## config.mk

```make
export PLATFORM = asap7
export DESIGN_NAME = pillar_lower_animator
export DESIGN_NICKNAME = d
export VERILOG_FILES = /design/src/rtl/pillar_lower_animator.sv
export SDC_FILE = /design/constraint.sdc
export NUM_CORES = 1
export LEC_CHECK = 0
export BUFFER_PORTS_ARGS = -buffer_cell BUFx2_ASAP7_75t_R
export CORE_ASPECT_RATIO = 1.75
export CORE_UTILIZATION = 54
export CORNER = WC
export CTS_CLUSTER_DIAMETER = 30
export DETAILED_ROUTE_END_ITERATION = 12
export PLACE_DENSITY_LB_ADDON = 0.15
export SLEW_MARGIN = 20
export SYNTH_ARGS = -nofsm -noshare
export SYNTH_HDL_FRONTEND = slang
export SYNTH_SLANG_ARGS = --single-unit
```

## constraint.sdc

```tcl
# times in ps, capacitances in fF
create_clock -name clock -period 814 [get_ports clock]
set_input_delay 122.1 -clock clock [delete_from_list [all_inputs] [get_ports clock]]
set_output_delay 122.1 -clock clock [all_outputs]
set_load 10 [all_outputs]
```

## src/rtl/pillar_lower_animator.sv

```systemverilog
// Lowers a pillar sprite 3 pixels per frame over 26 redraws, uncovering the vacated rows with background
// and handing off to an external sprite drawer between frames. Pixels take a 2-cycle setup/plot sequence.
module pillar_lower_animator (
  input  logic       clock,
  input  logic       resetn,
  input  logic       start,
  input  logic       frame_tick,
  input  logic [7:0] char_y,
  input  logic [2:0] pillar_color,
  input  logic [2:0] bg_color,
  input  logic       sprite_done,
  output logic [4:0] rom_x,
  output logic [4:0] rom_y,
  output logic [8:0] vga_x,
  output logic [7:0] vga_y,
  output logic [2:0] vga_color,
  output logic       vga_plot,
  output logic       sprite_req,
  output logic [7:0] char_y_out,
  output logic [4:0] steps,
  output logic       done
);

  typedef enum logic [2:0] {IDLE, DRAW, CHAR, WAIT, DONE} state_t;

  localparam logic [4:0] LAST_COL  = 5'd19;
  localparam logic [4:0] LAST_ROW  = 5'd25;
  localparam logic [4:0] LAST_STEP = 5'd25;

  state_t     state;
  logic [4:0] col;
  logic [4:0] row;
  logic [7:0] step_off;
  logic [7:0] ytop;
  logic [4:0] py;
  logic       use_bg;

  // Within DRAW, vga_plot doubles as the phase bit: 0 = SETUP, 1 = PLOT.
  always_ff @(posedge clock) begin
    if (!resetn || (state != IDLE && !start)) begin
      state      <= IDLE;
      steps      <= 5'd0;
      col        <= 5'd0;
      row        <= 5'd0;
      vga_plot   <= 1'b0;
      sprite_req <= 1'b0;
      done       <= 1'b0;
    end else begin
      case (state)
        IDLE: if (start) state <= DRAW;
        DRAW: begin
          vga_plot <= !vga_plot;
          if (vga_plot) begin
            if (col == LAST_COL) begin
              col <= 5'd0;
              if (row == LAST_ROW) begin
                row        <= 5'd0;
                state      <= CHAR;
                sprite_req <= 1'b1;
              end else begin
                row <= row + 5'd1;
              end
            end else begin
              col <= col + 5'd1;
            end
          end
        end
        CHAR: if (sprite_done) begin
          state      <= WAIT;
          sprite_req <= 1'b0;
        end
        WAIT: begin
          if (steps == LAST_STEP) begin
            state <= DONE;
            done  <= 1'b1;
          end else if (frame_tick) begin
            steps <= steps + 5'd1;
            state <= DRAW;
          end
        end
        DONE: state <= DONE;
        default: state <= IDLE;
      endcase
    end
  end

  assign step_off   = {3'b000, steps} + {2'b00, steps, 1'b0};
  assign ytop       = 8'd77 + step_off;
  assign char_y_out = char_y + step_off;

  // Region starts 3 rows above the pillar so the rows it just vacated get repainted.
  assign vga_x = 9'd116 + {4'b0000, col};
  assign vga_y = ytop - 8'd3 + {3'b000, row};
  assign rom_x = col;
  assign rom_y = (row >= 5'd3) ? (row - 5'd3) : 5'd0;

  // Rounded cap: the top 9 pillar rows keep background outside a widening triangle.
  assign py     = row - 5'd3;
  assign use_bg = (row < 5'd3) ||
                  ((py < 5'd9) && ((col > 5'd9 + py) || (col < 5'd9 - py)));

  assign vga_color = vga_plot ? (use_bg ? bg_color : pillar_color) : 3'd0;

endmodule

```

==> results of run 1 <==
## metal layers
metal | share of wire, % | GRT usage, %
M3 | 56 | 17.9
M7 | 0 | 0
M4 | 6.3 | 2.31
M5 | 4.9 | 2.95
M6 | 0 | 0
M2 | 32 | 13.6
## power by group
part | total [uW] | switching [uW] | internal, uW
clock network | 14.8 | 7.80 | 7.02
registers | 24.4 | 0.319 | 24.1
logic | 9.37 | 5.65 | 3.21
## critical path, delay by kind of cell (launching register included)
family / cells / cell delay (ps)
adder cells (fa/ha/maj): 5 / 257
buffers and inverters: 4 / 130
flip-flops: 1 / 116
XOR/XNOR: 1 / 60
AND/OR/NAND/NOR: 1 / 30
## cell usage after synthesis
cell type / n
OAI21x1: 13
AND2x2: 8
INVx4: 1
XOR2x2: 4
OR2x2: 11
AOI21x1: 5
OA21x2: 14
AND3x2: 1
AND4x1: 1
OA211x2: 5
NAND2x1: 21
OR3x1: 15
MAJx2: 5
FAx1: 7
INVx3: 1
BUFx2: 24
TIELOx1: 1
AO21x1: 15
INVx1: 36
AO211x2: 3
AND3x1: 11
AO221x1: 2
NOR2x1: 9
XNOR2x2: 25
XNOR2x1: 1
AO22x1: 1
OR4x1: 6
OAI22x1: 1
OR5x1: 1
BUFx3: 1
OR5x2: 1
BUFx6f: 2
DFFHQNx1: 21
## kinds of logic after synthesis
| group | synth area share, % |
|---|---|
| AND/OR/NAND/NOR | 24.4 |
| buffers and inverters | 12.4 |
| AO/OA/AOI/OAI | 21.4 |
| XOR/XNOR | 15.4 |
| flip-flops | 19.6 |
| adder cells (fa/ha/maj) | 6.67 |
| other | 0.140 |
## area by class of cell
class | count | area, um^2 | area share, %
clock buffers | 4 | 0.423 | 1.12
inverters | 38 | 1.81 | 4.80
multi-input cells | 186 | 21.2 | 56.5
well taps | 72 | 2.10 | 5.58
repair buffers | 78 | 5.89 | 15.7
tie cells | 1 | 0.0437 | 0.116
flip-flops and latches | 21 | 6.12 | 16.3
## per-stage QoR
| stage | hold WS [ps] | util, % | total power, uW | area [um^2] | setup slack (ps) |
|---|---|---|---|---|---|
| 2_1_floorplan | 101 | - | 32.3 | 31.4 | -68.9 |
| 3_3_place_gp | 102 | 65.2 | 34.7 | 36.3 | 70.3 |
| 3_5_place_dp | 103 | 65.2 | 34.7 | 36.3 | 61.5 |
| 4_1_cts | 62.9 | 66.6 | 48.7 | 37.0 | 4.03 |
| 5_1_grt | 59.6 | 67.6 | 49.7 | 37.6 | -11.4 |
| 6_report | 63.7 | 67.6 | 48.6 | 37.6 | 24.5 |
## registers in the layout (all words and copies together) (netlist names)
register / count
rom_x: 5
row: 5
steps: 5
state: 3
done: 1
sprite_req: 1
vga_plot: 1
## worst max path at each step
stage | end | slack [ps]
after floorplan | vga_y[5] | -69
after global placement | char_y_out[6] | 70
after detailed placement | char_y_out[7] | 62
after CTS | char_y_out[6] | 4
after global routing | char_y_out[6] | -11
final | char_y_out[6] | 24
## timing repair
| action | in CTS | in global routing |
|---|---|---|
| gates resized for setup | 3 | 6 |
| endpoints found under the setup margin | 3 | 4 |
| setup buffers | 4 | 6 |
| pin swaps | 0 | 7 |
| cloned | 0 | 0 |
==> flow_results.org, run 1 <==
** Status
- The run finished with clean final reports.

** Floorplanning
- The floorplan step set the die height to 12.1 um.
- Count of pins on the block boundary :: 65
- Initial core utilization :: 56.2%
- Area of the die :: 93.5 um^2
- The total area inside the core boundary comes to 55.6 um^2.
- The die is 7.75 um wide.
- Placement Rows :: 36

** Drt
- Wire segments on M3 add up to 331 um in the final route.
- Number of design rule violations left after detail routing :: 0
- Dividing the detail-routed wire length by the instance count gives 1.47 um.
- Using the TritonRoute via totals, the vias-per-cell ratio works out to 5.85.
- Wires add up to 587 um.
- For this block, wires on M2 add up to 188 um.
- The detailed router placed 2341 vias in this run.
- The count of nets left with antenna violations once routing finished came out at 0.
- The first detailed-routing pass ran for 2 iterations.
- Detailed routing placed a total of 37 um of wire on M4.
- In this run, the number of DRC markers left after iteration 0 of detailed routing was 40.

** Placement
- Number of port buffers :: 63
- The number of placed instances, taps included, is 386.
- Final HPWL from detailed placement :: 486 um
- Routability-driven placement finished with a final weighted congestion of 0.522.

** Hold path
- In this run the most critical hold path is launched from start.
- Tightest Hold Check Type :: input pin to flop
- The path with the worst hold slack has its endpoint at state[0].
- WHS Path Cells :: 2

** Setup path
- Measured in cells, the most critical reg-to-reg path has a length of 7.
- Startpoint-to-endpoint class of the critical path :: flop to output port
- Critical path required time :: 692 ps
- For this run, the slowest stage of the critical path takes 116 ps.
- Tracing the worst setup path back leads to its startpoint at steps[0].
- Among the stages of the critical path, the cell type that occurs most often is FAx1.
- The worst register-to-register path ends at row[2].
- Walking the worst path, the cells encountered are BUFx3 > AND2x2 > XNOR2x2 > MAJx2 > FAx1 > INVx1 > MAJx2 > FAx1 > FAx1 > INVx1 > BUFx6f.
- For this design, the slowest cell found on the critical path is DFFHQNx1.
- Along the worst path, the maximum fanout reaches 5.
- Setup crit start kind :: flop
- Type of destination of the critical path :: output port
- WP data arrival :: 667 ps
- Source of the worst register-to-register timing path :: state[1]
- FF-to-FF setup slack :: 295 ps

** STA
- After layout, the worst path uses 97.0% of the clock period.
- The routed design could run at a clock period as short as 790 ps.
- Number of hold violations in the final report :: 0
- Total negative slack for setup checks :: 0 ps
- Skew final :: 7.56 ps
- The number of pins with negative max-slew slack in the final report came to 0.
- Setup repair after global routing could not meet its margin everywhere.
- Least-Margin Pin Slew :: 195 ps
- Rel. slew slack :: 38.9%
- Maximum achievable frequency :: 1270 MHz
- Final count of negative-setup-slack endpoints :: 0

** Pwr
- The worst-case IR drop observed on VDD is 0.953 mV.
- For this design the static power due to leakage is 0.569 uW.
- Power spread over the standard cell area amounts to 1290 mW/mm^2.

** Clock tree
- After clock tree synthesis, the clock-pin slew on the worst setup and hold paths is 61 ps.
- Clock latency on the worst-skew pair :: 73 ps
- TritonCTS created 3 clock buffers.
- Clock tree synthesis found a total of 21 sinks.
- Largest buffer count on any clock path :: 2
- Root buffer cell :: BUFx2
- TritonCTS built the clock tree.
- Cts hold-fix bufs :: 0
- Clock H-tree levels :: 1

** Job
- Across the run, the number of max-cap violations was 0.

** Layout
- The count of cells in the finished layout, fillers not included, comes to 400.
- Area added between synthesis and finish :: 20.4%
- In the layout the commonest cells are BUFx2, INVx1, XNOR2x2, NAND2x1, DFFHQNx1.
- The layout has 337 filler cells.
- Most common cell after layout, fill and taps aside :: BUFx2
- Ratio of cells with drive above 1 in the final layout :: 49.7%
- In the final design database the tool counted 355 nets.
- The number of antenna diodes in the final layout is 0.

** Synth
- Synthesis produced a netlist with a net count of 299.
- In the post-synthesis netlist, the biggest area contributors are DFFHQNx1, XNOR2x2, NAND2x1.
- The share of synthesized area in the top cell type comes to 19.6%.
- Count of state elements after synthesis :: 21
- For this run, the number of Yosys warnings is 1.
- Of the synthesized area, sequential elements account for 19.6%.
- In this run the cell area of the synthesized design comes to 31.3 um^2.
- The number of different library cells used by synthesis comes to 33.
- In this run the mean area of a mapped cell was 0.115 um^2.
- The synthesized design spends more area on one cell type than any other, namely DFFHQNx1.
- Synthesis produced a netlist whose cell count is 273.

** Global route
- Pin count of the biggest net entering global routing :: 19
- After global routing the overflow that remains totals 0.
- Via count of the first global-routing pass :: 2310
- Overall fraction of global-route tracks in use :: 7.68%
- First-pass GRT wire length :: 954 um
Note: power is estimated with default switching activity, not from simulation.
==> run 2, diff against run 1 <==
--- a/config.mk
+++ b/config.mk
@@ -7,7 +7,7 @@
 export LEC_CHECK = 0
 export BUFFER_PORTS_ARGS = -buffer_cell BUFx2_ASAP7_75t_R
 export CORE_ASPECT_RATIO = 1.75
-export CORE_UTILIZATION = 54
+export CORE_UTILIZATION = 49
 export CORNER = WC
 export CTS_CLUSTER_DIAMETER = 30
 export DETAILED_ROUTE_END_ITERATION = 12
==> constraint.sdc (replaced) <==
# times in ps, capacitances in fF
create_clock -name clock -period 690 [get_ports clock]
set_input_delay 103.5 -clock clock [delete_from_list [all_inputs] [get_ports clock]]
set_output_delay 103.5 -clock clock [all_outputs]
set_load 10 [all_outputs]
==> flow_results.org, run 2 (same netlist as run 1, synthesis figures left out) <==
** Status
- Run status :: finished, violations left
- Violated checks :: setup timing

** Setup path
- Type of destination of the critical path :: output port
- Source of the worst register-to-register timing path :: steps[1]
- Worst reg2reg endpoint :: steps[4]
- The critical path starts at steps[1].
- The setup path with the least slack is of type flop to output port.
- Crit path to :: vga_y[6]
- Slowest cell on the critical path :: DFFHQNx1
- The maximum fanout along the worst path came to 4 (-1).
- Length in cells of the worst reg-to-reg path :: 10 (+3)
- List of cells traversed by the critical path :: BUFx3 > OAI21x1 > NOR2x1 > AO21x1 > XNOR2x2 > XNOR2x2 > AO21x1 > AO21x1 > AO22x2 > FAx1 > XNOR2x2 > BUFx6f
- WP data arrival :: 665 ps (-3 ps)
- Critical path required time :: 587 ps (-105 ps)
- FF-to-FF setup slack :: 162 ps (-133 ps)
- Setup crit start kind :: flop
- Slowest Stage Delay on Critical Path :: 111 ps (-5 ps)

** STA
- Setup repair after global routing missed its margin :: yes
- The slew at the pin closest to its max-slew limit is 125 ps (-70.0 ps).
- Counting I/O delays and the setup requirement, the final critical path takes 768 ps.
- The final worst slack is -78.2 ps (-103 ps).
- The setup-violating endpoint count in the final report was 8 (+8).
- The number of pins with negative max-slew slack in the final report is 0 (unchanged).
- In the finished design, the share of the clock period the worst path needs comes to 111%.
- The hold violation total from the final report is 0 (unchanged).
- Rel. slew slack :: 60.8% (+22 points)
- For this run, the top clock speed supported by timing is 1300 MHz.
- The clock tree skew after final layout is 7.68 ps (+0.125 ps).
- The worst hold slack came to 44.5 ps (-19.1 ps).

** Layout
- The diode insertion count for antenna repair is 0 (unchanged).
- The total non-filler cell area in the finished layout is 39.6 um^2 (+5.3%).
- The proportion of layout cells with a drive suffix above 1 is 53.3% (+3.6 points).
- The library cell used most frequently in the layout, excluding fill and tap cells, is BUFx2.
- From synthesis to final layout, the design area changed by 26.8%.
- The utilization of the core after routing is 64.4% (-3.2 points).
- The top cell types in the final layout, fill and taps aside, are BUFx2, INVx1, XNOR2x2, NAND2x1, DFFHQNx1.
- The net total in the final layout came to 372 (+4.8%).

** Drt
- Final wirelength :: 627 um (+6.8%)
- Wire length on M3 :: 368 um (+11%)
- The number of DRC markers in iteration 0 came to 20 (-50%).
- The M2 wire length is 194 um (+3.2%).
- Routed signal wires occupy layers up through M5.
- Number of design rule violations left after detail routing :: 0 (unchanged)
- The M4 wire length is 33 um (-11%).
- The length of the first detailed-routing pass in iterations was 2 (unchanged).
- Wirelength per Cell :: 1.49 um (+1.5%)
- The count of antenna-violating nets left after detailed routing was 0 (unchanged).
- Via count :: 2423 (+3.5%)
- Via/cell ratio :: 5.76 (-1.7%)

** Clock tree
- The register clock-pin slew on the reported worst setup and hold paths is 61 ps (about the same).
- Cts hold-fix bufs :: 0 (unchanged)
- The number of buffers on the longest clock path came to 2 (unchanged).
- The number of buffers created by CTS came to 3 (unchanged).
- The clock latency of the later-clocked register in the worst-skew pair was 73 ps (about the same).
- TritonCTS clock tree :: done
- Root buffer cell :: BUFx2
- The H-tree depth came to 1 (unchanged).
- The number of clock sinks was 21 (unchanged).

** Placement
- Number of port buffers :: 63 (unchanged)
- Area of placed instances :: 38.0 um^2 (+4.8%)
- The placer's final routability congestion estimate is 0.539 (+3.3%).
- Final HPWL from detailed placement :: 524 um (+7.9%)

** Job
- The max-cap check violation count came to 0 (unchanged).

** Floorplanning
- The top-level port count came to 65 (unchanged).
- The total core area was 61.5 um^2 (+11%).
- The starting density of the core was 50.8% (-5.4 points).
- The area of the die came to 101 um^2 (+8.0%).
- The number of core rows was 38 (+5.6%).
- Vertical extent of the die :: 12.6 um (+4.2%)
- The die span in x was 8.04 um (+3.7%).

** Global route
- Overall fraction of global-route tracks in use :: 7.72% (+0.042 points)
- The number of global-route vias before repair came to 2420 (+4.8%).
- First-pass GRT wire length :: 1040 um (+8.5%)
- Pin count of the biggest net entering global routing :: 19 (unchanged)
- The remaining global-route overflow was 0 (unchanged).

** Pwr
- Pwr Total :: 57.6 uW (+18%)
- Peak supply drop :: 0.483 mV (-49%)
- LEAKAGE :: 0.631 uW (+11%)
- Power density over cell area :: 1450 mW/mm^2 (+13%)

** Hold path
- Hold path startpoint :: start
- The min-delay analysis places its worst path in the category input pin to flop.
-- run 2: cell count changes in the layout (fill, tap and decap cells not counted) --
cell	before	now
AO21x2	0	1
BUFx3	3	12
AO21x1	15	14
BUFx4f	2	0
AND2x2	8	7
BUFx6f	1	7
BUFx5	0	1
INVx1	35	32
AND2x4	0	1
INVx2	1	4
BUFx2	75	78
-- run 2: how the worst min path moves through the flow --
stage                 endpoint  slack [ps]  cells past startpoint
floorplan           sprite_req         101                      2
global placement          done         103                      2
detailed placement        done         102                      2
CTS                   state[0]          44                      2
global route          state[0]          39                      2
finish                state[0]          45                      2
-- run 2: routing by layer --
| layer | vias to the layer above | GRT usage, % |
|---|---|---|
| M7 | - | 0 |
| M6 | 0 | 0 |
| M5 | 0 | 3.12 |
| M4 | 41 | 1.77 |
| M3 | 94 | 19.1 |
| M2 | 1284 | 12.9 |
| M1 | 1004 | - |
-- run 2: repair_timing --
action                                  CTS  global route
setup buffers                             5             3
endpoints found under the setup margin   13            13
pin swaps                                16             4
gates resized for setup                  26             3
-- run 2: power by group --
| group | switching (uW) | internal, uW |
|---|---|---|
| Clock | 9.18 | 8.27 |
| Combinational | 6.72 | 4.04 |
| Sequential | 0.377 | 28.4 |
| Total | 16.3 | 40.7 |
-- run 2: worst max-delay path: cells and delay by family (launching register included) --
kind | cells | cell delay, ps
adder cells (fa/ha/maj) | 1 | 41
AND/OR/NAND/NOR | 1 | 21
XOR/XNOR | 3 | 172
AO/OA/AOI/OAI | 5 | 169
flip-flops | 1 | 111
buffers and inverters | 2 | 77
-- run 2: metrics by stage --
stage	TNS, ps	std cells	setup slack [ps]
after global placement	-20.3	410	-11.8
after floorplan	-500	273	-174
after detailed placement	-30.3	410	-16.8
final	-395	421	-78.2
after global routing	-614	421	-110
after CTS	-408	418	-81.1
-- run 2: final cells by class --
| class | count | area (um^2) |
|---|---|---|
| clock buffer | 4 | 0.423 |
| fill | 394 | 21.9 |
| inverter | 38 | 1.85 |
| multi-input combinational | 186 | 21.3 |
| sequential | 21 | 6.12 |
| tap | 76 | 2.22 |
| tie | 1 | 0.0437 |
| timing repair buffer | 95 | 7.65 |
